`config.mk`:
```
export PLATFORM = asap7
export DESIGN_NAME = axi4l_arb2_flat
export DESIGN_NICKNAME = d
export VERILOG_FILES = /design/src/rtl/axi4l_pkg.sv /design/src/rtl/axi4l_if.sv /design/src/rtl/axi4l_rr_pick2.sv /design/src/rtl/axi4l_arb2.sv /design/src/flat_wrapper.sv
export SDC_FILE = /design/constraint.sdc
export NUM_CORES = 1
export LEC_CHECK = 0
export BUFFER_PORTS_ARGS = -buffer_cell BUFx2_ASAP7_75t_R
export CAP_MARGIN = 20
export CORE_MARGIN = 3
export CORE_UTILIZATION = 27
export CORNER = WC
export DETAILED_ROUTE_END_ITERATION = 8
export PLACE_DENSITY = 0.8
export SETUP_SLACK_MARGIN = 5.0
export SLEW_MARGIN = 30
export SYNTH_ARGS = -nofsm -noshare
export SYNTH_HDL_FRONTEND = slang
export SYNTH_SLANG_ARGS = --single-unit
```
`constraint.sdc`:
```
# times in ps, capacitances in fF
create_clock -name aclk -period 285 [get_ports aclk]
set_input_delay 28.5 -clock aclk [delete_from_list [all_inputs] [get_ports aclk]]
set_output_delay 28.5 -clock aclk [all_outputs]
set_load 1 [all_outputs]
```
`src/rtl/axi4l_pkg.sv`:
```
// Shared types for the AXI4-Lite two-master arbiter: response codes and the
// write/read path state encodings.
package axi4l_pkg;

   typedef enum logic [1:0] {
      OKAY   = 2'b00,
      EXOKAY = 2'b01,
      SLVERR = 2'b10,
      DECERR = 2'b11
   } axi_resp_t;

   typedef enum logic [1:0] {W_IDLE, W_FWD, W_RESP} wr_state_t;
   typedef enum logic [1:0] {R_IDLE, R_ADDR, R_DATA} rd_state_t;

endpackage

```
`src/rtl/axi4l_if.sv`:
```
// AXI4-Lite bundle. The master modport drives requests; the slave modport drives
// readies and responses.
interface axi4l_if import axi4l_pkg::*; #(
   parameter int unsigned ADDR_WIDTH = 32,
   parameter int unsigned DATA_WIDTH = 32
) ();

   logic [ADDR_WIDTH-1:0]   awaddr;
   logic [2:0]              awprot;
   logic                    awvalid;
   logic                    awready;
   logic [DATA_WIDTH-1:0]   wdata;
   logic [DATA_WIDTH/8-1:0] wstrb;
   logic                    wvalid;
   logic                    wready;
   axi_resp_t               bresp;
   logic                    bvalid;
   logic                    bready;
   logic [ADDR_WIDTH-1:0]   araddr;
   logic [2:0]              arprot;
   logic                    arvalid;
   logic                    arready;
   logic [DATA_WIDTH-1:0]   rdata;
   axi_resp_t               rresp;
   logic                    rvalid;
   logic                    rready;

   modport master (
      output awaddr, awprot, awvalid, wdata, wstrb, wvalid, bready,
      output araddr, arprot, arvalid, rready,
      input  awready, wready, bresp, bvalid, arready, rdata, rresp, rvalid
   );

   modport slave (
      input  awaddr, awprot, awvalid, wdata, wstrb, wvalid, bready,
      input  araddr, arprot, arvalid, rready,
      output awready, wready, bresp, bvalid, arready, rdata, rresp, rvalid
   );

endinterface

```
`src/rtl/axi4l_rr_pick2.sv`:
```
// Two-way round-robin pick: a lone request wins outright, a tie goes to ptr.
module axi4l_rr_pick2 (
   input  logic [1:0] req,
   input  logic       ptr,
   output logic       gnt,
   output logic       gnt_valid
);

   assign gnt_valid = |req;
   assign gnt       = (req == 2'b11) ? ptr : req[1];

endmodule

```
`src/rtl/axi4l_arb2.sv`:
```
// Two-master to one-slave AXI4-Lite arbiter. Write and read paths are arbitrated
// independently with a registered round-robin grant and combinational forwarding.
module axi4l_arb2 import axi4l_pkg::*; #(
   parameter int unsigned ADDR_WIDTH = 32,
   parameter int unsigned DATA_WIDTH = 32
) (
   input logic      aclk,
   input logic      aresetn,
   axi4l_if.slave   s0,
   axi4l_if.slave   s1,
   axi4l_if.master  m
);

   localparam int unsigned STRB_WIDTH = DATA_WIDTH / 8;

   // ---------------- write path ----------------
   wr_state_t wr_state_q;
   logic      wr_sel_q, wr_ptr_q, aw_done_q, w_done_q;
   logic      wr_gnt, wr_gnt_valid, wr_fwd, wr_resp;
   logic      aw_fire, w_fire, b_fire, aw_hs, w_hs, b_hs;

   logic [ADDR_WIDTH-1:0] g_awaddr;
   logic [2:0]            g_awprot;
   logic [DATA_WIDTH-1:0] g_wdata;
   logic [STRB_WIDTH-1:0] g_wstrb;
   logic                  g_awvalid, g_wvalid, g_bready;

   axi4l_rr_pick2 u_wr_pick (
      .req       ({s1.awvalid, s0.awvalid}),
      .ptr       (wr_ptr_q),
      .gnt       (wr_gnt),
      .gnt_valid (wr_gnt_valid)
   );

   assign g_awaddr  = wr_sel_q ? s1.awaddr  : s0.awaddr;
   assign g_awprot  = wr_sel_q ? s1.awprot  : s0.awprot;
   assign g_awvalid = wr_sel_q ? s1.awvalid : s0.awvalid;
   assign g_wdata   = wr_sel_q ? s1.wdata   : s0.wdata;
   assign g_wstrb   = wr_sel_q ? s1.wstrb   : s0.wstrb;
   assign g_wvalid  = wr_sel_q ? s1.wvalid  : s0.wvalid;
   assign g_bready  = wr_sel_q ? s1.bready  : s0.bready;

   assign wr_fwd  = (wr_state_q == W_FWD);
   assign wr_resp = (wr_state_q == W_RESP);
   assign aw_fire = wr_fwd & g_awvalid & ~aw_done_q;
   assign w_fire  = wr_fwd & g_wvalid & ~w_done_q;
   assign b_fire  = wr_resp & g_bready;
   assign aw_hs   = aw_fire & m.awready;
   assign w_hs    = w_fire & m.wready;
   assign b_hs    = b_fire & m.bvalid;

   always_comb begin
      m.awaddr  = wr_fwd ? g_awaddr : '0;
      m.awprot  = wr_fwd ? g_awprot : '0;
      m.awvalid = aw_fire;
      m.wdata   = wr_fwd ? g_wdata : '0;
      m.wstrb   = wr_fwd ? g_wstrb : '0;
      m.wvalid  = w_fire;
      m.bready  = b_fire;
      s0.awready = 1'b0;
      s0.wready  = 1'b0;
      s0.bvalid  = 1'b0;
      s0.bresp   = OKAY;
      s1.awready = 1'b0;
      s1.wready  = 1'b0;
      s1.bvalid  = 1'b0;
      s1.bresp   = OKAY;
      // Done flags stop a second handshake on a channel that already completed.
      if (wr_fwd && !wr_sel_q) begin
         s0.awready = m.awready & ~aw_done_q;
         s0.wready  = m.wready & ~w_done_q;
      end
      if (wr_fwd && wr_sel_q) begin
         s1.awready = m.awready & ~aw_done_q;
         s1.wready  = m.wready & ~w_done_q;
      end
      if (wr_resp && !wr_sel_q) begin
         s0.bvalid = m.bvalid;
         s0.bresp  = m.bresp;
      end
      if (wr_resp && wr_sel_q) begin
         s1.bvalid = m.bvalid;
         s1.bresp  = m.bresp;
      end
   end

   always_ff @(posedge aclk) begin
      if (!aresetn) begin
         wr_state_q <= W_IDLE;
         wr_sel_q   <= 1'b0;
         wr_ptr_q   <= 1'b0;
         aw_done_q  <= 1'b0;
         w_done_q   <= 1'b0;
      end else begin
         case (wr_state_q)
            W_IDLE: if (wr_gnt_valid) begin
               wr_sel_q   <= wr_gnt;
               wr_state_q <= W_FWD;
            end
            W_FWD: begin
               aw_done_q <= aw_done_q | aw_hs;
               w_done_q  <= w_done_q | w_hs;
               if ((aw_done_q | aw_hs) && (w_done_q | w_hs)) wr_state_q <= W_RESP;
            end
            W_RESP: if (b_hs) begin
               wr_state_q <= W_IDLE;
               aw_done_q  <= 1'b0;
               w_done_q   <= 1'b0;
               wr_ptr_q   <= ~wr_sel_q;
            end
            default: wr_state_q <= W_IDLE;
         endcase
      end
   end

   // ---------------- read path ----------------
   rd_state_t rd_state_q;
   logic      rd_sel_q, rd_ptr_q;
   logic      rd_gnt, rd_gnt_valid, rd_addr, rd_data, ar_fire, r_fire, ar_hs, r_hs;

   logic [ADDR_WIDTH-1:0] g_araddr;
   logic [2:0]            g_arprot;
   logic                  g_arvalid, g_rready;

   axi4l_rr_pick2 u_rd_pick (
      .req       ({s1.arvalid, s0.arvalid}),
      .ptr       (rd_ptr_q),
      .gnt       (rd_gnt),
      .gnt_valid (rd_gnt_valid)
   );

   assign g_araddr  = rd_sel_q ? s1.araddr  : s0.araddr;
   assign g_arprot  = rd_sel_q ? s1.arprot  : s0.arprot;
   assign g_arvalid = rd_sel_q ? s1.arvalid : s0.arvalid;
   assign g_rready  = rd_sel_q ? s1.rready  : s0.rready;

   assign rd_addr = (rd_state_q == R_ADDR);
   assign rd_data = (rd_state_q == R_DATA);
   assign ar_fire = rd_addr & g_arvalid;
   assign r_fire  = rd_data & g_rready;
   assign ar_hs   = ar_fire & m.arready;
   assign r_hs    = r_fire & m.rvalid;

   always_comb begin
      m.araddr   = rd_addr ? g_araddr : '0;
      m.arprot   = rd_addr ? g_arprot : '0;
      m.arvalid  = ar_fire;
      m.rready   = r_fire;
      s0.arready = rd_addr & ~rd_sel_q & m.arready;
      s1.arready = rd_addr & rd_sel_q & m.arready;
      s0.rvalid  = rd_data & ~rd_sel_q & m.rvalid;
      s1.rvalid  = rd_data & rd_sel_q & m.rvalid;
      s0.rdata   = (rd_data && !rd_sel_q) ? m.rdata : '0;
      s1.rdata   = (rd_data && rd_sel_q) ? m.rdata : '0;
      s0.rresp   = (rd_data && !rd_sel_q) ? m.rresp : OKAY;
      s1.rresp   = (rd_data && rd_sel_q) ? m.rresp : OKAY;
   end

   always_ff @(posedge aclk) begin
      if (!aresetn) begin
         rd_state_q <= R_IDLE;
         rd_sel_q   <= 1'b0;
         rd_ptr_q   <= 1'b0;
      end else begin
         case (rd_state_q)
            R_IDLE: if (rd_gnt_valid) begin
               rd_sel_q   <= rd_gnt;
               rd_state_q <= R_ADDR;
            end
            R_ADDR: if (ar_hs) rd_state_q <= R_DATA;
            R_DATA: if (r_hs) begin
               rd_state_q <= R_IDLE;
               rd_ptr_q   <= ~rd_sel_q;
            end
            default: rd_state_q <= R_IDLE;
         endcase
      end
   end

   // ---------------- protocol checks ----------------
   logic [1:0] wr_gnt_vec, rd_gnt_vec;
   assign wr_gnt_vec = (wr_state_q == W_IDLE) ? 2'b00 : (wr_sel_q ? 2'b10 : 2'b01);
   assign rd_gnt_vec = (rd_state_q == R_IDLE) ? 2'b00 : (rd_sel_q ? 2'b10 : 2'b01);

   a_wr_onehot: assert property (@(posedge aclk) $onehot0(wr_gnt_vec));
   a_rd_onehot: assert property (@(posedge aclk) $onehot0(rd_gnt_vec));
   a_s0_quiet: assert property (@(posedge aclk) disable iff (!aresetn)
      !(!wr_gnt_vec[0] && (s0.awready || s0.wready || s0.bvalid)) &&
      !(!rd_gnt_vec[0] && (s0.arready || s0.rvalid)));
   a_s1_quiet: assert property (@(posedge aclk) disable iff (!aresetn)
      !(!wr_gnt_vec[1] && (s1.awready || s1.wready || s1.bvalid)) &&
      !(!rd_gnt_vec[1] && (s1.arready || s1.rvalid)));
   a_m_aw_stable: assert property (@(posedge aclk) disable iff (!aresetn)
      m.awvalid && !m.awready |=> m.awvalid);
   a_m_w_stable: assert property (@(posedge aclk) disable iff (!aresetn)
      m.wvalid && !m.wready |=> m.wvalid);
   a_m_ar_stable: assert property (@(posedge aclk) disable iff (!aresetn)
      m.arvalid && !m.arready |=> m.arvalid);
   a_up_aw_hold: assert property (@(posedge aclk) disable iff (!aresetn)
      wr_fwd && !aw_done_q && !aw_hs |=> g_awvalid);
   a_up_w_hold: assert property (@(posedge aclk) disable iff (!aresetn)
      wr_fwd && !w_done_q && !w_hs |=> g_wvalid);
   a_up_ar_hold: assert property (@(posedge aclk) disable iff (!aresetn)
      rd_addr && !ar_hs |=> g_arvalid);

endmodule
```
`src/flat_wrapper.sv`:
```
// flat-port wrapper written by rule: the top's interface ports become plain ports
module axi4l_arb2_flat import axi4l_pkg::*;
#(
   parameter int unsigned ADDR_WIDTH = 32,
   parameter int unsigned DATA_WIDTH = 32
)
  (aclk, aresetn, s0_awaddr, s0_awprot, s0_awvalid, s0_wdata, s0_wstrb, s0_wvalid, s0_bready, s0_araddr, s0_arprot, s0_arvalid, s0_rready, s0_awready, s0_wready, s0_bresp, s0_bvalid, s0_arready, s0_rdata, s0_rresp, s0_rvalid, s1_awaddr, s1_awprot, s1_awvalid, s1_wdata, s1_wstrb, s1_wvalid, s1_bready, s1_araddr, s1_arprot, s1_arvalid, s1_rready, s1_awready, s1_wready, s1_bresp, s1_bvalid, s1_arready, s1_rdata, s1_rresp, s1_rvalid, m_awaddr, m_awprot, m_awvalid, m_wdata, m_wstrb, m_wvalid, m_bready, m_araddr, m_arprot, m_arvalid, m_rready, m_awready, m_wready, m_bresp, m_bvalid, m_arready, m_rdata, m_rresp, m_rvalid);
  axi4l_if #(.ADDR_WIDTH(ADDR_WIDTH), .DATA_WIDTH(DATA_WIDTH)) s0_i ();
  axi4l_if #(.ADDR_WIDTH(ADDR_WIDTH), .DATA_WIDTH(DATA_WIDTH)) s1_i ();
  axi4l_if #(.ADDR_WIDTH(ADDR_WIDTH), .DATA_WIDTH(DATA_WIDTH)) m_i ();
  input logic aclk;
  input logic aresetn;
  input wire logic [$bits(s0_i.awaddr)-1:0] s0_awaddr;
  input wire logic [$bits(s0_i.awprot)-1:0] s0_awprot;
  input wire logic [$bits(s0_i.awvalid)-1:0] s0_awvalid;
  input wire logic [$bits(s0_i.wdata)-1:0] s0_wdata;
  input wire logic [$bits(s0_i.wstrb)-1:0] s0_wstrb;
  input wire logic [$bits(s0_i.wvalid)-1:0] s0_wvalid;
  input wire logic [$bits(s0_i.bready)-1:0] s0_bready;
  input wire logic [$bits(s0_i.araddr)-1:0] s0_araddr;
  input wire logic [$bits(s0_i.arprot)-1:0] s0_arprot;
  input wire logic [$bits(s0_i.arvalid)-1:0] s0_arvalid;
  input wire logic [$bits(s0_i.rready)-1:0] s0_rready;
  output wire logic [$bits(s0_i.awready)-1:0] s0_awready;
  output wire logic [$bits(s0_i.wready)-1:0] s0_wready;
  output wire logic [$bits(s0_i.bresp)-1:0] s0_bresp;
  output wire logic [$bits(s0_i.bvalid)-1:0] s0_bvalid;
  output wire logic [$bits(s0_i.arready)-1:0] s0_arready;
  output wire logic [$bits(s0_i.rdata)-1:0] s0_rdata;
  output wire logic [$bits(s0_i.rresp)-1:0] s0_rresp;
  output wire logic [$bits(s0_i.rvalid)-1:0] s0_rvalid;
  input wire logic [$bits(s1_i.awaddr)-1:0] s1_awaddr;
  input wire logic [$bits(s1_i.awprot)-1:0] s1_awprot;
  input wire logic [$bits(s1_i.awvalid)-1:0] s1_awvalid;
  input wire logic [$bits(s1_i.wdata)-1:0] s1_wdata;
  input wire logic [$bits(s1_i.wstrb)-1:0] s1_wstrb;
  input wire logic [$bits(s1_i.wvalid)-1:0] s1_wvalid;
  input wire logic [$bits(s1_i.bready)-1:0] s1_bready;
  input wire logic [$bits(s1_i.araddr)-1:0] s1_araddr;
  input wire logic [$bits(s1_i.arprot)-1:0] s1_arprot;
  input wire logic [$bits(s1_i.arvalid)-1:0] s1_arvalid;
  input wire logic [$bits(s1_i.rready)-1:0] s1_rready;
  output wire logic [$bits(s1_i.awready)-1:0] s1_awready;
  output wire logic [$bits(s1_i.wready)-1:0] s1_wready;
  output wire logic [$bits(s1_i.bresp)-1:0] s1_bresp;
  output wire logic [$bits(s1_i.bvalid)-1:0] s1_bvalid;
  output wire logic [$bits(s1_i.arready)-1:0] s1_arready;
  output wire logic [$bits(s1_i.rdata)-1:0] s1_rdata;
  output wire logic [$bits(s1_i.rresp)-1:0] s1_rresp;
  output wire logic [$bits(s1_i.rvalid)-1:0] s1_rvalid;
  output wire logic [$bits(m_i.awaddr)-1:0] m_awaddr;
  output wire logic [$bits(m_i.awprot)-1:0] m_awprot;
  output wire logic [$bits(m_i.awvalid)-1:0] m_awvalid;
  output wire logic [$bits(m_i.wdata)-1:0] m_wdata;
  output wire logic [$bits(m_i.wstrb)-1:0] m_wstrb;
  output wire logic [$bits(m_i.wvalid)-1:0] m_wvalid;
  output wire logic [$bits(m_i.bready)-1:0] m_bready;
  output wire logic [$bits(m_i.araddr)-1:0] m_araddr;
  output wire logic [$bits(m_i.arprot)-1:0] m_arprot;
  output wire logic [$bits(m_i.arvalid)-1:0] m_arvalid;
  output wire logic [$bits(m_i.rready)-1:0] m_rready;
  input wire logic [$bits(m_i.awready)-1:0] m_awready;
  input wire logic [$bits(m_i.wready)-1:0] m_wready;
  input wire logic [$bits(m_i.bresp)-1:0] m_bresp;
  input wire logic [$bits(m_i.bvalid)-1:0] m_bvalid;
  input wire logic [$bits(m_i.arready)-1:0] m_arready;
  input wire logic [$bits(m_i.rdata)-1:0] m_rdata;
  input wire logic [$bits(m_i.rresp)-1:0] m_rresp;
  input wire logic [$bits(m_i.rvalid)-1:0] m_rvalid;
  assign s0_i.awaddr = s0_awaddr;
  assign s0_i.awprot = s0_awprot;
  assign s0_i.awvalid = s0_awvalid;
  assign s0_i.wdata = s0_wdata;
  assign s0_i.wstrb = s0_wstrb;
  assign s0_i.wvalid = s0_wvalid;
  assign s0_i.bready = s0_bready;
  assign s0_i.araddr = s0_araddr;
  assign s0_i.arprot = s0_arprot;
  assign s0_i.arvalid = s0_arvalid;
  assign s0_i.rready = s0_rready;
  assign s0_awready = s0_i.awready;
  assign s0_wready = s0_i.wready;
  assign s0_bresp = s0_i.bresp;
  assign s0_bvalid = s0_i.bvalid;
  assign s0_arready = s0_i.arready;
  assign s0_rdata = s0_i.rdata;
  assign s0_rresp = s0_i.rresp;
  assign s0_rvalid = s0_i.rvalid;
  assign s1_i.awaddr = s1_awaddr;
  assign s1_i.awprot = s1_awprot;
  assign s1_i.awvalid = s1_awvalid;
  assign s1_i.wdata = s1_wdata;
  assign s1_i.wstrb = s1_wstrb;
  assign s1_i.wvalid = s1_wvalid;
  assign s1_i.bready = s1_bready;
  assign s1_i.araddr = s1_araddr;
  assign s1_i.arprot = s1_arprot;
  assign s1_i.arvalid = s1_arvalid;
  assign s1_i.rready = s1_rready;
  assign s1_awready = s1_i.awready;
  assign s1_wready = s1_i.wready;
  assign s1_bresp = s1_i.bresp;
  assign s1_bvalid = s1_i.bvalid;
  assign s1_arready = s1_i.arready;
  assign s1_rdata = s1_i.rdata;
  assign s1_rresp = s1_i.rresp;
  assign s1_rvalid = s1_i.rvalid;
  assign m_awaddr = m_i.awaddr;
  assign m_awprot = m_i.awprot;
  assign m_awvalid = m_i.awvalid;
  assign m_wdata = m_i.wdata;
  assign m_wstrb = m_i.wstrb;
  assign m_wvalid = m_i.wvalid;
  assign m_bready = m_i.bready;
  assign m_araddr = m_i.araddr;
  assign m_arprot = m_i.arprot;
  assign m_arvalid = m_i.arvalid;
  assign m_rready = m_i.rready;
  assign m_i.awready = m_awready;
  assign m_i.wready = m_wready;
  assign m_i.bresp = m_bresp;
  assign m_i.bvalid = m_bvalid;
  assign m_i.arready = m_arready;
  assign m_i.rdata = m_rdata;
  assign m_i.rresp = m_rresp;
  assign m_i.rvalid = m_rvalid;
  axi4l_arb2 #(.ADDR_WIDTH(ADDR_WIDTH), .DATA_WIDTH(DATA_WIDTH)) u_core (.aclk(aclk), .aresetn(aresetn), .s0(s0_i), .s1(s1_i), .m(m_i));
endmodule
```
==> key figures, run 1 <==
STA
  • FMAX: 2.51 GHz
  • Max-slew violation count: 0
  • Worst Skew: just over 0.2 ps
  • Final setup fails: 201
  • Slew @ Worst Pin: around 61 ps
  • Final Critical Period: 398 ps
  • Crit share post-route: 1.40
  • Fin. Hold Viols: 0
  • Slew HR: 0.810
  • Hold_ws: between 8 and 9 ps
  • RSZ-0062 raised after global routing: yes
  • Worst Setup Slack, final: -113 ps

Final layout
  • Sequential Area: 2.92 sq um
  • Nets: roughly 1.0k
  • Share of cells above drive strength 1: 0.808
  • Commonest non-fill, non-tap cell in the layout: BUFx2
  • Fin cells: 858
  • Diode count: 0
  • Area growth syn-to-layout: 128%
  • Area of the multi-input gates: 28.4 sq um
  • Final Util: 0.636
  • FILL cells: 559
  • Commonest non-fill, non-tap cells in the layout: 422 x BUFx2, 96 x AO22x1, 67 x AND2x2

Floorplanning
  • Io pins: 458
  • Rows: 40
  • Chip Height: 17.1 um
  • Die ar.: 292 sq um
  • Die X: 17.1 um
  • CORE AREA: 119 sq um
  • Starting density of the core: 0.279

Synth
  • Synth Area per Inst: 0.111 sq um
  • Synth Register Bits: 10
  • Sequential-to-total area share from yosys stat: 0.0880
  • YS warnings: 1
  • Synth Net Count: 564
  • Mapped cell area: 33.2 sq um
  • Synth unique cells: 24
  • Cells after synthesis: 299

Power and ir drop
  • Worst vdd ir: 2.91 mV
  • Leakage: 1350 nW
  • Power consumption: 310 uW
  • PwrDens: 4090 nW/um^2

Global routing
  • M4 GRT Util: 0.176
  • GRT Util Overall: 0.114
  • M2 Use GR: 0.152
  • Vias in the first global route: 5339
  • Total gr overflow: 0
  • GRT M3 Usage: 0.176
  • Largest net degree at the start of global routing: 38
  • First-pass GRT wire length: 3860 um
  • Busiest layer in global routing: M3

Critical path
  • Critical-path cell list: INVx2 -> AND3x2 -> BUFx3 -> AND3x1 -> BUFx2
  • Crit path max fanout: 11
  • WP buf/inv: 3
  • CP startpoint kind: register
  • Worst setup EP type: output pin
  • WP data required: approximately 260 ps
  • Crit Path Category: reg -> out
  • Slowest stage cell, crit path: DFFHQNx1
  • Crit path arrival time: 370 ps
  • CP max stage delay: ~90 ps
  • Cell family with most CP delay: buffers and inverters

Clocking
  • CTS Root Cell: BUFx4
  • Worst-Skew Late Latency: 68 ps
  • CTS Buffer Depth: 2
  • Total CTS buffers: 3
  • Total clock sinks: 10
  • H-tree Lvls: 1
  • CTS tree: done
  • Clock slew at reported path FFs: approximately 24 ps

Placed design
  • DP Worst Slack: -46.4 ps
  • Number of port buffers: 457
  • Placed insts: 824
  • Detailed placer's ending HPWL: ~2800 um
  • GPL Wtd Cong: 0.604

Run status
  • Failing checks: negative setup slack
  • Status: complete, but fails checks

Drt
  • Via count: 5705
  • Antenna Nets Post-Route: 0
  • WL M4: approximately 950 um
  • Wire per inst: 3.74 um
  • Via/cell ratio: 6.65
  • # DRC: 0
  • Starting DRC count in detailed routing: 73
  • TritonRoute pass-1 iters: 4
  • Post-Route WL: ~3200 um
  • M2 WL: 745 um
  • M3 wire length: 1120 um

Worst hold path
  • Worst hold path type: in -> reg

Job
  • Max Cap Viol: 0
[cells by family after synthesis]
| kind of cell | count (synthesis) | synth area share |
|---|---|---|
| AOI/OAI and AO/OA | 126 | 0.483 |
| and+or+nand+nor | 119 | 0.325 |
| buffers and inverters | 44 | 0.104 |
| DFF | 10 | 0.0880 |
[per-stage QoR]
stage | TNS [ps] | instance area (sq um)
after global routing | -22107 | 75.7
after floorplan | -4242 | 33.4
final | -20099 | 75.7
after detailed placement | -6506 | 68.0
after CTS | -19769 | 69.7
after global placement | -5710 | 68.0
[registers in the layout, indices dropped and copies added, names as in the netlist]
name and flops:
u_core.aw_done_q 1, u_core.wr_sel_q 1, u_core.wr_state_q 2, u_core.rd_state_q 2, u_core.wr_ptr_q 1, u_core.rd_sel_q 1
u_core.w_done_q 1, u_core.rd_ptr_q 1
[Yosys cell counts, drive strengths merged]
master  count  share of area
AND2       81           0.22
AND3       26          0.069
AND4        2         0.0062
AO21        8          0.022
AO22      107           0.42
AO33        1         0.0044
AOI21       3          0.011
BUF        36          0.092
DFFHQN     10          0.088
INV         8          0.012
NAND2       5          0.013
NAND3       1         0.0088
NOR2        3         0.0097
OA21        4          0.012
OA211       3          0.011
OR3         1         0.0026
[report_power, final]
group / total, mW / switching, mW / internal [mW]
combinational: 0.240 / 0.0963 / 0.142
clock: 0.0317 / 0.0120 / 0.0197
sequential: 0.0385 / 0.00224 / 0.0362
[area by class of cell]
class	count	area share
timing repair buffer	510	0.544
multi-input combinational	246	0.376
clock buffer	4	0.00559
inverter	8	0.00539
tap	80	0.0308
sequential	10	0.0385
[worst paths after layout]
path	from	endpoint	slack [ps]	depth (start not counted)
max	u_core.wr_state_q[0]	s0_awready	-113	5
min reg2reg	u_core.rd_ptr_q	u_core.rd_ptr_q	121	2
max reg2reg	u_core.wr_sel_q	u_core.wr_ptr_q	-80	8
min	m_arready	u_core.rd_state_q[1]	9	3
[tightest hold or removal path: stages]
cell	delay (ps)
BUFx2	31
NAND2x1	22
AOI21x1	15
[routing by layer]
layer / part of all wire / vias to the layer above
M1: - / 2081
M7: 0 / -
M4: 0.30 / 210
M5: 0.12 / 2
M2: 0.23 / 2719
M3: 0.35 / 693
M6: 0 / 0
[repair_timing]
item	CTS	global route
pin swaps	1	16
setup endpoints to repair	201	201
hold buffers	0	0
cloned	2	17
setup buffers	6	6
resized for setup	31	133
(Power assumes the default switching activity.)
==> run 2: changes to the inputs <==
GPL_TIMING_DRIVEN = 0   (was default)
TNS_END_PERCENT = 50   (was default)
==> run 2 against run 1 <==
The run still ends with negative setup slack unresolved. Combinational power rose by 20%. Non-clock buffer count is 20 higher. Critical path depth is 2 higher.
==> key figures, run 2 (same netlist as run 1, synthesis figures left out) <==
Run status
  • Status: complete, but fails checks (unchanged)
  • Failing checks: negative setup slack (unchanged)

Critical path
  • WP buf/inv: 5 (was 3)
  • Most frequent CP cell: BUFx6f
  • CP startpoint kind: register (unchanged)
  • Worst setup EP type: output pin (unchanged)
  • CP max stage delay: 80 ps (was 89 ps)
  • WP data required: 257 ps (about the same)
  • Slowest stage cell, crit path: DFFHQNx1 (unchanged)
  • Crit path max fanout: 5 (was 11)
  • Cell family with most CP delay: buffers and inverters (unchanged)
  • Crit path arrival time: 376 ps (was 370 ps)
  • Crit Path Category: reg -> out (unchanged)
  • Critical-path cell list: BUFx6f -> INVx5 -> AND3x4 -> BUFx6f -> BUFx12f -> AO22x2 -> BUFx3 (was INVx2 -> AND3x2 -> BUFx3 -> AND3x1 -> BUFx2)

Floorplanning
  • Starting density of the core: 0.279 (unchanged)
  • CORE AREA: 119 sq um (unchanged)
  • Chip Height: 17.1 um (unchanged)
  • Io pins: 458 (unchanged)
  • Rows: 40 (unchanged)
  • Die X: 17.1 um (unchanged)
  • Die ar.: 292 sq um (unchanged)

STA
  • Fin. Hold Viols: 0 (unchanged)
  • Crit share post-route: 1.42 (was 1.40)
  • FMAX: 2.47 GHz (was 2.51 GHz)
  • Worst Setup Slack, final: -119 ps (was -113 ps)
  • Max-slew violation count: 0 (unchanged)
  • Hold_ws: 8.21 ps (was 8.53 ps)
  • RSZ-0062 raised after global routing: yes (unchanged)
  • Slew HR: 0.802 (was 0.810)
  • Slew @ Worst Pin: 63.4 ps (was 60.7 ps)
  • Final Critical Period: 404 ps (was 398 ps)
  • Worst Skew: 2.59 ps (was 0.204 ps)
  • Setup TNS Final: -21309 ps (was -20099 ps)
  • Final setup fails: 201 (unchanged)

Drt
  • Wire per inst: 3.71 um (was 3.74 um)
  • Post-Route WL: 3250 um (was 3210 um)
  • Antenna Nets Post-Route: 0 (unchanged)
  • Via/cell ratio: 6.55 (was 6.65)
  • # DRC: 0 (unchanged)
  • TritonRoute pass-1 iters: 4 (unchanged)
  • Starting DRC count in detailed routing: 101 (was 73)
  • Via count: 5734 (was 5705)

Final layout
  • Diode count: 0 (unchanged)
  • Top Registers: u_core.rd_state_q (2), u_core.wr_state_q (2) (unchanged)
  • Final Util: 0.696 (was 0.636)
  • Commonest non-fill, non-tap cell in the layout: BUFx2 (unchanged)
  • Share of cells above drive strength 1: 0.898 (was 0.808)
  • FILL cells: 527 (was 559)
  • Area growth syn-to-layout: 150% (was 128%)
  • Commonest non-fill, non-tap cells in the layout: 337 x BUFx2, 115 x BUFx3, 82 x AO22x2 (was 422 x BUFx2, 96 x AO22x1, 67 x AND2x2)
  • Nets: 1063 (was 1044)

Global routing
  • First-pass GRT wire length: 4000 um (was 3860 um)
  • Vias in the first global route: 5601 (was 5339)
  • GRT Util Overall: 0.118 (was 0.114)
  • Total gr overflow: 0 (unchanged)
  • Largest net degree at the start of global routing: 11 (was 38)

Clocking
  • H-tree Lvls: 1 (unchanged)
  • Total CTS buffers: 3 (unchanged)
  • Total clock sinks: 10 (unchanged)
  • CTS Root Cell: BUFx4 (unchanged)
  • Clock slew at reported path FFs: 22 ps (was 24 ps)
  • CTS tree: done (unchanged)
  • CTS Buffer Depth: 2 (unchanged)
  • Worst-Skew Late Latency: 67 ps (was 68 ps)

Power and ir drop
  • Flop pwr share: 0.109 (was 0.124)
  • Psw: 118 uW (was 111 uW)
  • Logic pwr share: 0.820 (was 0.774)
  • Worst vdd ir: 3.39 mV (was 2.91 mV)
  • Sw Share: 0.337 (was 0.357)
  • Power consumption: 350 uW (was 310 uW)
  • Cell Int Power: 231 uW (was 198 uW)
  • Leakage: 1700 nW (was 1350 nW)
  • PwrDens: 4230 nW/um^2 (was 4090 nW/um^2)
  • Clock share of power: 0.071 (was 0.102)

Job
  • Max Cap Viol: 0 (unchanged)

Placed design
  • GPL Wtd Cong: 0.604 (about the same)
  • Detailed placer's ending HPWL: 2790 um (was 2780 um)
  • Number of port buffers: 457 (unchanged)

Worst hold path
  • Worst hold path type: in -> reg (unchanged)
[run 2: changes by cell type in the layout (fill, tap and decap cells not counted), moves of 12 or more]
cell,previous run,this run
BUFx6f,31,54
AO22x2,11,82
BUFx3,49,115
AO22x1,96,25
BUFx2,422,337
BUFx12f,4,16
[run 2: tightest hold or removal path, delay by kind of cell]
| kind | cells | cell delay, ps |
|---|---|---|
| buffers and inverters | 1 | 31 |
| and+or+nand+nor | 1 | 22 |
| AOI/OAI and AO/OA | 1 | 14 |
[run 2: path summary, 6_finish.rpt]
path	startpoint	endpoint	slack (ps)	cells after the start
setup / recovery	u_core.wr_sel_q	m_awaddr[11]	-119	7
hold / removal	m_arready	u_core.rd_state_q[1]	8	3
setup reg to reg	u_core.wr_sel_q	u_core.wr_ptr_q	-75	8
hold reg to reg	u_core.rd_ptr_q	u_core.rd_ptr_q	123	2
[run 2: repair_timing]
item | in CTS | in global routing
cloned | 6 | 8
resized for setup | 237 | 158
setup buffers | 21 | 3
endpoints found under the setup margin | 201 | 202
pin swaps | 5 | 40
hold buffers | 0 | 0
[run 2: per-stage QoR]
step | area (sq um) | instances | worst slack [ps]
floorplan | 33.2 | 299 | -32.0
global placement | 68.8 | 836 | -91.1
detailed placement | 68.8 | 836 | -93.2
CTS | 77.8 | 866 | -118
global route | 82.8 | 876 | -129
finish | 82.8 | 876 | -119
[run 2: cell type report]
class	instances	area (sq um)	share of cell area
clock buffers	3	0.306	0.00370
plain buffers	35	6.07	0.0733
flip-flops and latches	10	2.92	0.0352
multi-input cells	245	29.1	0.352
repair buffers	495	41.6	0.502
inverters	8	0.467	0.00563
well taps	80	2.33	0.0282
[run 2: power by group through the flow]
stage / clock, mW / combinational (mW) / sequential [mW]
finish: 0.0250 / 0.287 / 0.0380
global route: 0.0263 / 0.300 / 0.0382
CTS: 0.0251 / 0.263 / 0.0380
detailed placement: 0 / 0.212 / 0.0395
global placement: 0 / 0.210 / 0.0394
floorplan: 0 / 0.0911 / 0.0392
[run 2: routing by layer]
layer  vias up  share of wire  wire (um)  global-route usage
M7           -              0          0                   0
M6           0              0          0                   0
M5           0           0.13        436              0.0912
M4         201           0.29        927               0.167
M3         680           0.35       1130               0.184
M2        2736           0.23        752               0.160
M1        2117              -          -                   -
==> run 3: changes to the inputs <==
ABC_AREA = 1   (was default)
CORE_UTILIZATION = 28   (was 27)
==> run 3 against run 2 <==
The flow still finishes with violations (negative setup slack). Die area increased by 1.4%. Design area down 0.95%. Register-to-register slack better by 4 ps. Worst setup slack worse by 8.7 ps. Hold slack lost 1.8 ps. Routed wire length up 4.6%. Largest power group unchanged. Clock power is 26% higher. Maximum frequency shrank 2.1%. First-iteration DRC count is 4.0% lower.
==> key figures, run 3 <==
Run status
  • Status: complete, but fails checks (unchanged)
  • Failing checks: negative setup slack (unchanged)

Clocking
  • Total clock sinks: 10 (unchanged)
  • CTS Buffer Depth: 2 (unchanged)
  • Worst-Skew Late Latency: 68 ps (was 67 ps)
  • H-tree Lvls: 1 (unchanged)
  • Clock slew at reported path FFs: 24 ps (was 22 ps)
  • Total CTS buffers: 3 (unchanged)
  • CTS Root Cell: BUFx4 (unchanged)
  • CTS tree: done (unchanged)

Global routing
  • Largest net degree at the start of global routing: 11 (unchanged)
  • Total gr overflow: 0 (unchanged)
  • Vias in the first global route: 5885 (was 5601)
  • GRT Util Overall: 0.126 (was 0.118)
  • First-pass GRT wire length: 4410 um (was 4000 um)

Power and ir drop
  • Leakage: 1500 nW (was 1700 nW)
  • Power consumption: 427 uW (was 350 uW)
  • PwrDens: 5210 nW/um^2 (was 4230 nW/um^2)
  • Worst vdd ir: 3.95 mV (was 3.39 mV)

Placed design
  • Detailed placer's ending HPWL: 2940 um (was 2790 um)
  • Number of port buffers: 456 (was 457)
  • GPL Wtd Cong: 0.620 (was 0.604)
  • Placed insts: 858 (was 836)

Synth
  • Mapped cell area: 35.1 sq um (was 33.2 sq um)
  • Synth Register Bits: 10 (unchanged)
  • YS warnings: 1 (unchanged)
  • FFs w/ async S/R, synth: 0 (unchanged)
  • Post-synth top cells: 107 x AO22x1, 84 x AND3x1, 36 x BUFx2, 16 x AOI21x1, 13 x NAND2x1 (was 106 x AO22x1, 80 x AND2x2, 26 x AND3x1, 22 x BUFx2, 10 x DFFHQNx1)
  • Synth unique cells: 22 (was 24)
  • Synth Net Count: 587 (was 564)
  • Synth Area per Inst: 0.109 sq um (was 0.111 sq um)
  • Dominant synthesized flop cell: DFFHQNx1 (unchanged)
  • Synth top area share: 0.400 (was 0.420)
  • Synth area leader: AO22x1 (unchanged)
  • Sequential-to-total area share from yosys stat: 0.0830 (was 0.0880)
  • Count leader, synth: AO22x1 (unchanged)
  • Synth top area cells: AO22x1 40%, AND3x1 21%, DFFHQNx1 8.3%, BUFx2 7.5%, AOI21x1 5.3% (was AO22x1 42%, AND2x2 21%, DFFHQNx1 8.8%, AND3x1 6.9%, BUFx2 4.8%)
  • Cells after synthesis: 322 (was 299)

STA
  • Crit share post-route: 1.45 (was 1.42)
  • Worst Skew: 0.282 ps (was 2.59 ps)
  • RSZ-0062 raised after global routing: yes (unchanged)
  • Worst Setup Slack, final: -128 ps (was -119 ps)
  • Hold_ws: 6.44 ps (was 8.21 ps)
  • Slew HR: 0.752 (was 0.802)
  • Fin. Hold Viols: 0 (unchanged)
  • FMAX: 2.42 GHz (was 2.47 GHz)
  • Max-slew violation count: 0 (unchanged)
  • Final setup fails: 200 (was 201)
  • Final Critical Period: 413 ps (was 404 ps)
  • Slew @ Worst Pin: 79.3 ps (was 63.4 ps)

Floorplanning
  • Rows: 40 (unchanged)
  • Io pins: 458 (unchanged)
  • Starting density of the core: 0.291 (was 0.279)
  • Die X: 17.2 um (was 17.1 um)
  • Chip Height: 17.2 um (was 17.1 um)
  • CORE AREA: 121 sq um (was 119 sq um)
  • Die ar.: 296 sq um (was 292 sq um)

Final layout
  • Commonest non-fill, non-tap cells in the layout: 345 x BUFx2, 128 x BUFx3, 83 x AND3x1 (was 337 x BUFx2, 115 x BUFx3, 82 x AO22x2)
  • Fin cells: 901 (was 876)
  • FILL cells: 584 (was 527)
  • Commonest non-fill, non-tap cell in the layout: BUFx2 (unchanged)
  • Diode count: 0 (unchanged)
  • Nets: 1087 (was 1063)
  • Share of cells above drive strength 1: 0.769 (was 0.898)
  • Top Registers: u_core.rd_state_q (2), u_core.wr_state_q (2) (unchanged)
  • Area growth syn-to-layout: 133% (was 150%)

Critical path
  • CP startpoint: u_core.wr_sel_q (unchanged)
  • Worst Setup EP: m_wdata[29] (was m_awaddr[11])
  • Crit path arrival time: 384 ps (was 376 ps)
  • Cell count along the critical path: 7 (unchanged)
  • Worst setup EP type: output pin (unchanged)
  • CP startpoint kind: register (unchanged)
  • Crit Path Category: reg -> out (unchanged)
  • Critical R2R Launch: u_core.wr_sel_q (unchanged)
  • Crit path max fanout: 10 (was 5)
  • Slowest stage cell, crit path: DFFHQNx1 (unchanged)
  • Reg2reg setup slack: -71 ps (was -75 ps)
  • CP max stage delay: 88 ps (was 80 ps)
  • Endpoint of the lowest-slack register-to-register path: u_core.aw_done_q (was u_core.wr_ptr_q)
  • Critical-path cell list: BUFx6f -> INVx4 -> NOR2x2 -> BUFx6f -> BUFx6f -> AO22x1 -> BUFx3 (was BUFx6f -> INVx5 -> AND3x4 -> BUFx6f -> BUFx12f -> AO22x2 -> BUFx3)
  • Cell family with most CP delay: buffers and inverters (unchanged)
  • Worst reg2reg path depth: 9 (was 8)
  • WP data required: 257 ps (about the same)
  • Most frequent CP cell: BUFx6f (unchanged)
  • WP buf/inv: 5 (unchanged)

Drt
  • Antenna Nets Post-Route: 0 (unchanged)
  • Wire per inst: 3.77 um (was 3.71 um)
  • Post-Route WL: 3400 um (was 3250 um)
  • Via count: 6242 (was 5734)
  • Via/cell ratio: 6.93 (was 6.55)
  • TritonRoute pass-1 iters: 4 (unchanged)
  • # DRC: 0 (unchanged)
  • Starting DRC count in detailed routing: 97 (was 101)

Job
  • Max Cap Viol: 0 (unchanged)

Worst hold path
  • Worst hold path type: in -> reg (unchanged)
  • Hold-critical path depth: 3 (unchanged)
==> run 3: report_power, final <==
| group | internal, mW | total [mW] | switching (mW) |
|---|---|---|---|
| clock network | 0.0197 | 0.0315 | 0.0118 |
| logic | 0.208 | 0.351 | 0.141 |
| registers | 0.0400 | 0.0452 | 0.00518 |
==> run 3: cells by family after synthesis <==
logic type,after synthesis,share of synthesized area
compound gates,136,0.492
buf+inv,56,0.110
flops,10,0.0830
simple gates,120,0.315
==> run 3: metrics by stage <==
step / setup WS (ps) / instance area (sq um) / TNS, ps / utilization
floorplan: -46.1 / 35.5 / -3715 / -
global placement: -98.4 / 71.1 / -12261 / 0.589
CTS: -125 / 78.2 / -22215 / 0.647
global route: -140 / 82.0 / -24000 / 0.679
finish: -128 / 82.0 / -21966 / 0.679
detailed placement: -106 / 71.1 / -13071 / 0.589
==> run 3: routing by layer <==
layer	GRT usage	wire length [um]
M7	0	1
M6	0	0
M5	0.106	512
M4	0.139	770
M3	0.216	1330
M2	0.175	782
==> run 3: how the worst min path moves through the flow <==
stage / from / end / slack [ps]
after floorplan: aresetn / u_core.rd_ptr_q / 29
after global placement: aresetn / u_core.rd_ptr_q / 74
after detailed placement: aresetn / u_core.rd_ptr_q / 75
after CTS: m_rvalid / u_core.rd_ptr_q / 7
after global routing: m_rvalid / u_core.rd_ptr_q / 7
final: m_rvalid / u_core.rd_ptr_q / 6
==> run 3: cell type report <==
type	instances	area (sq um)	share of cell area
Tap cell	80	2.33	0.0284
Buffer	38	5.34	0.0651
Timing Repair Buffer	495	40.4	0.493
Multi-Input combinational cell	257	29.7	0.362
Inverter	17	0.875	0.0107
Clock buffer	4	0.423	0.00516
Sequential cell	10	2.93	0.0357
==> run 3: worst min-delay path, stage by stage <==
cell	delay (ps)
BUFx2	29
NAND2x2	23
AOI21x1	15
==> run 3: timing repair <==
item / 4_1_cts / 5_1_grt
hold endpoints to repair: 2 / 0
gates resized for setup: 221 / 112
pin swaps: 42 / 35
setup buffers: 24 / 7
hold buffers: 1 / 0
gates cloned: 5 / 3
setup endpoints to repair: 201 / 202
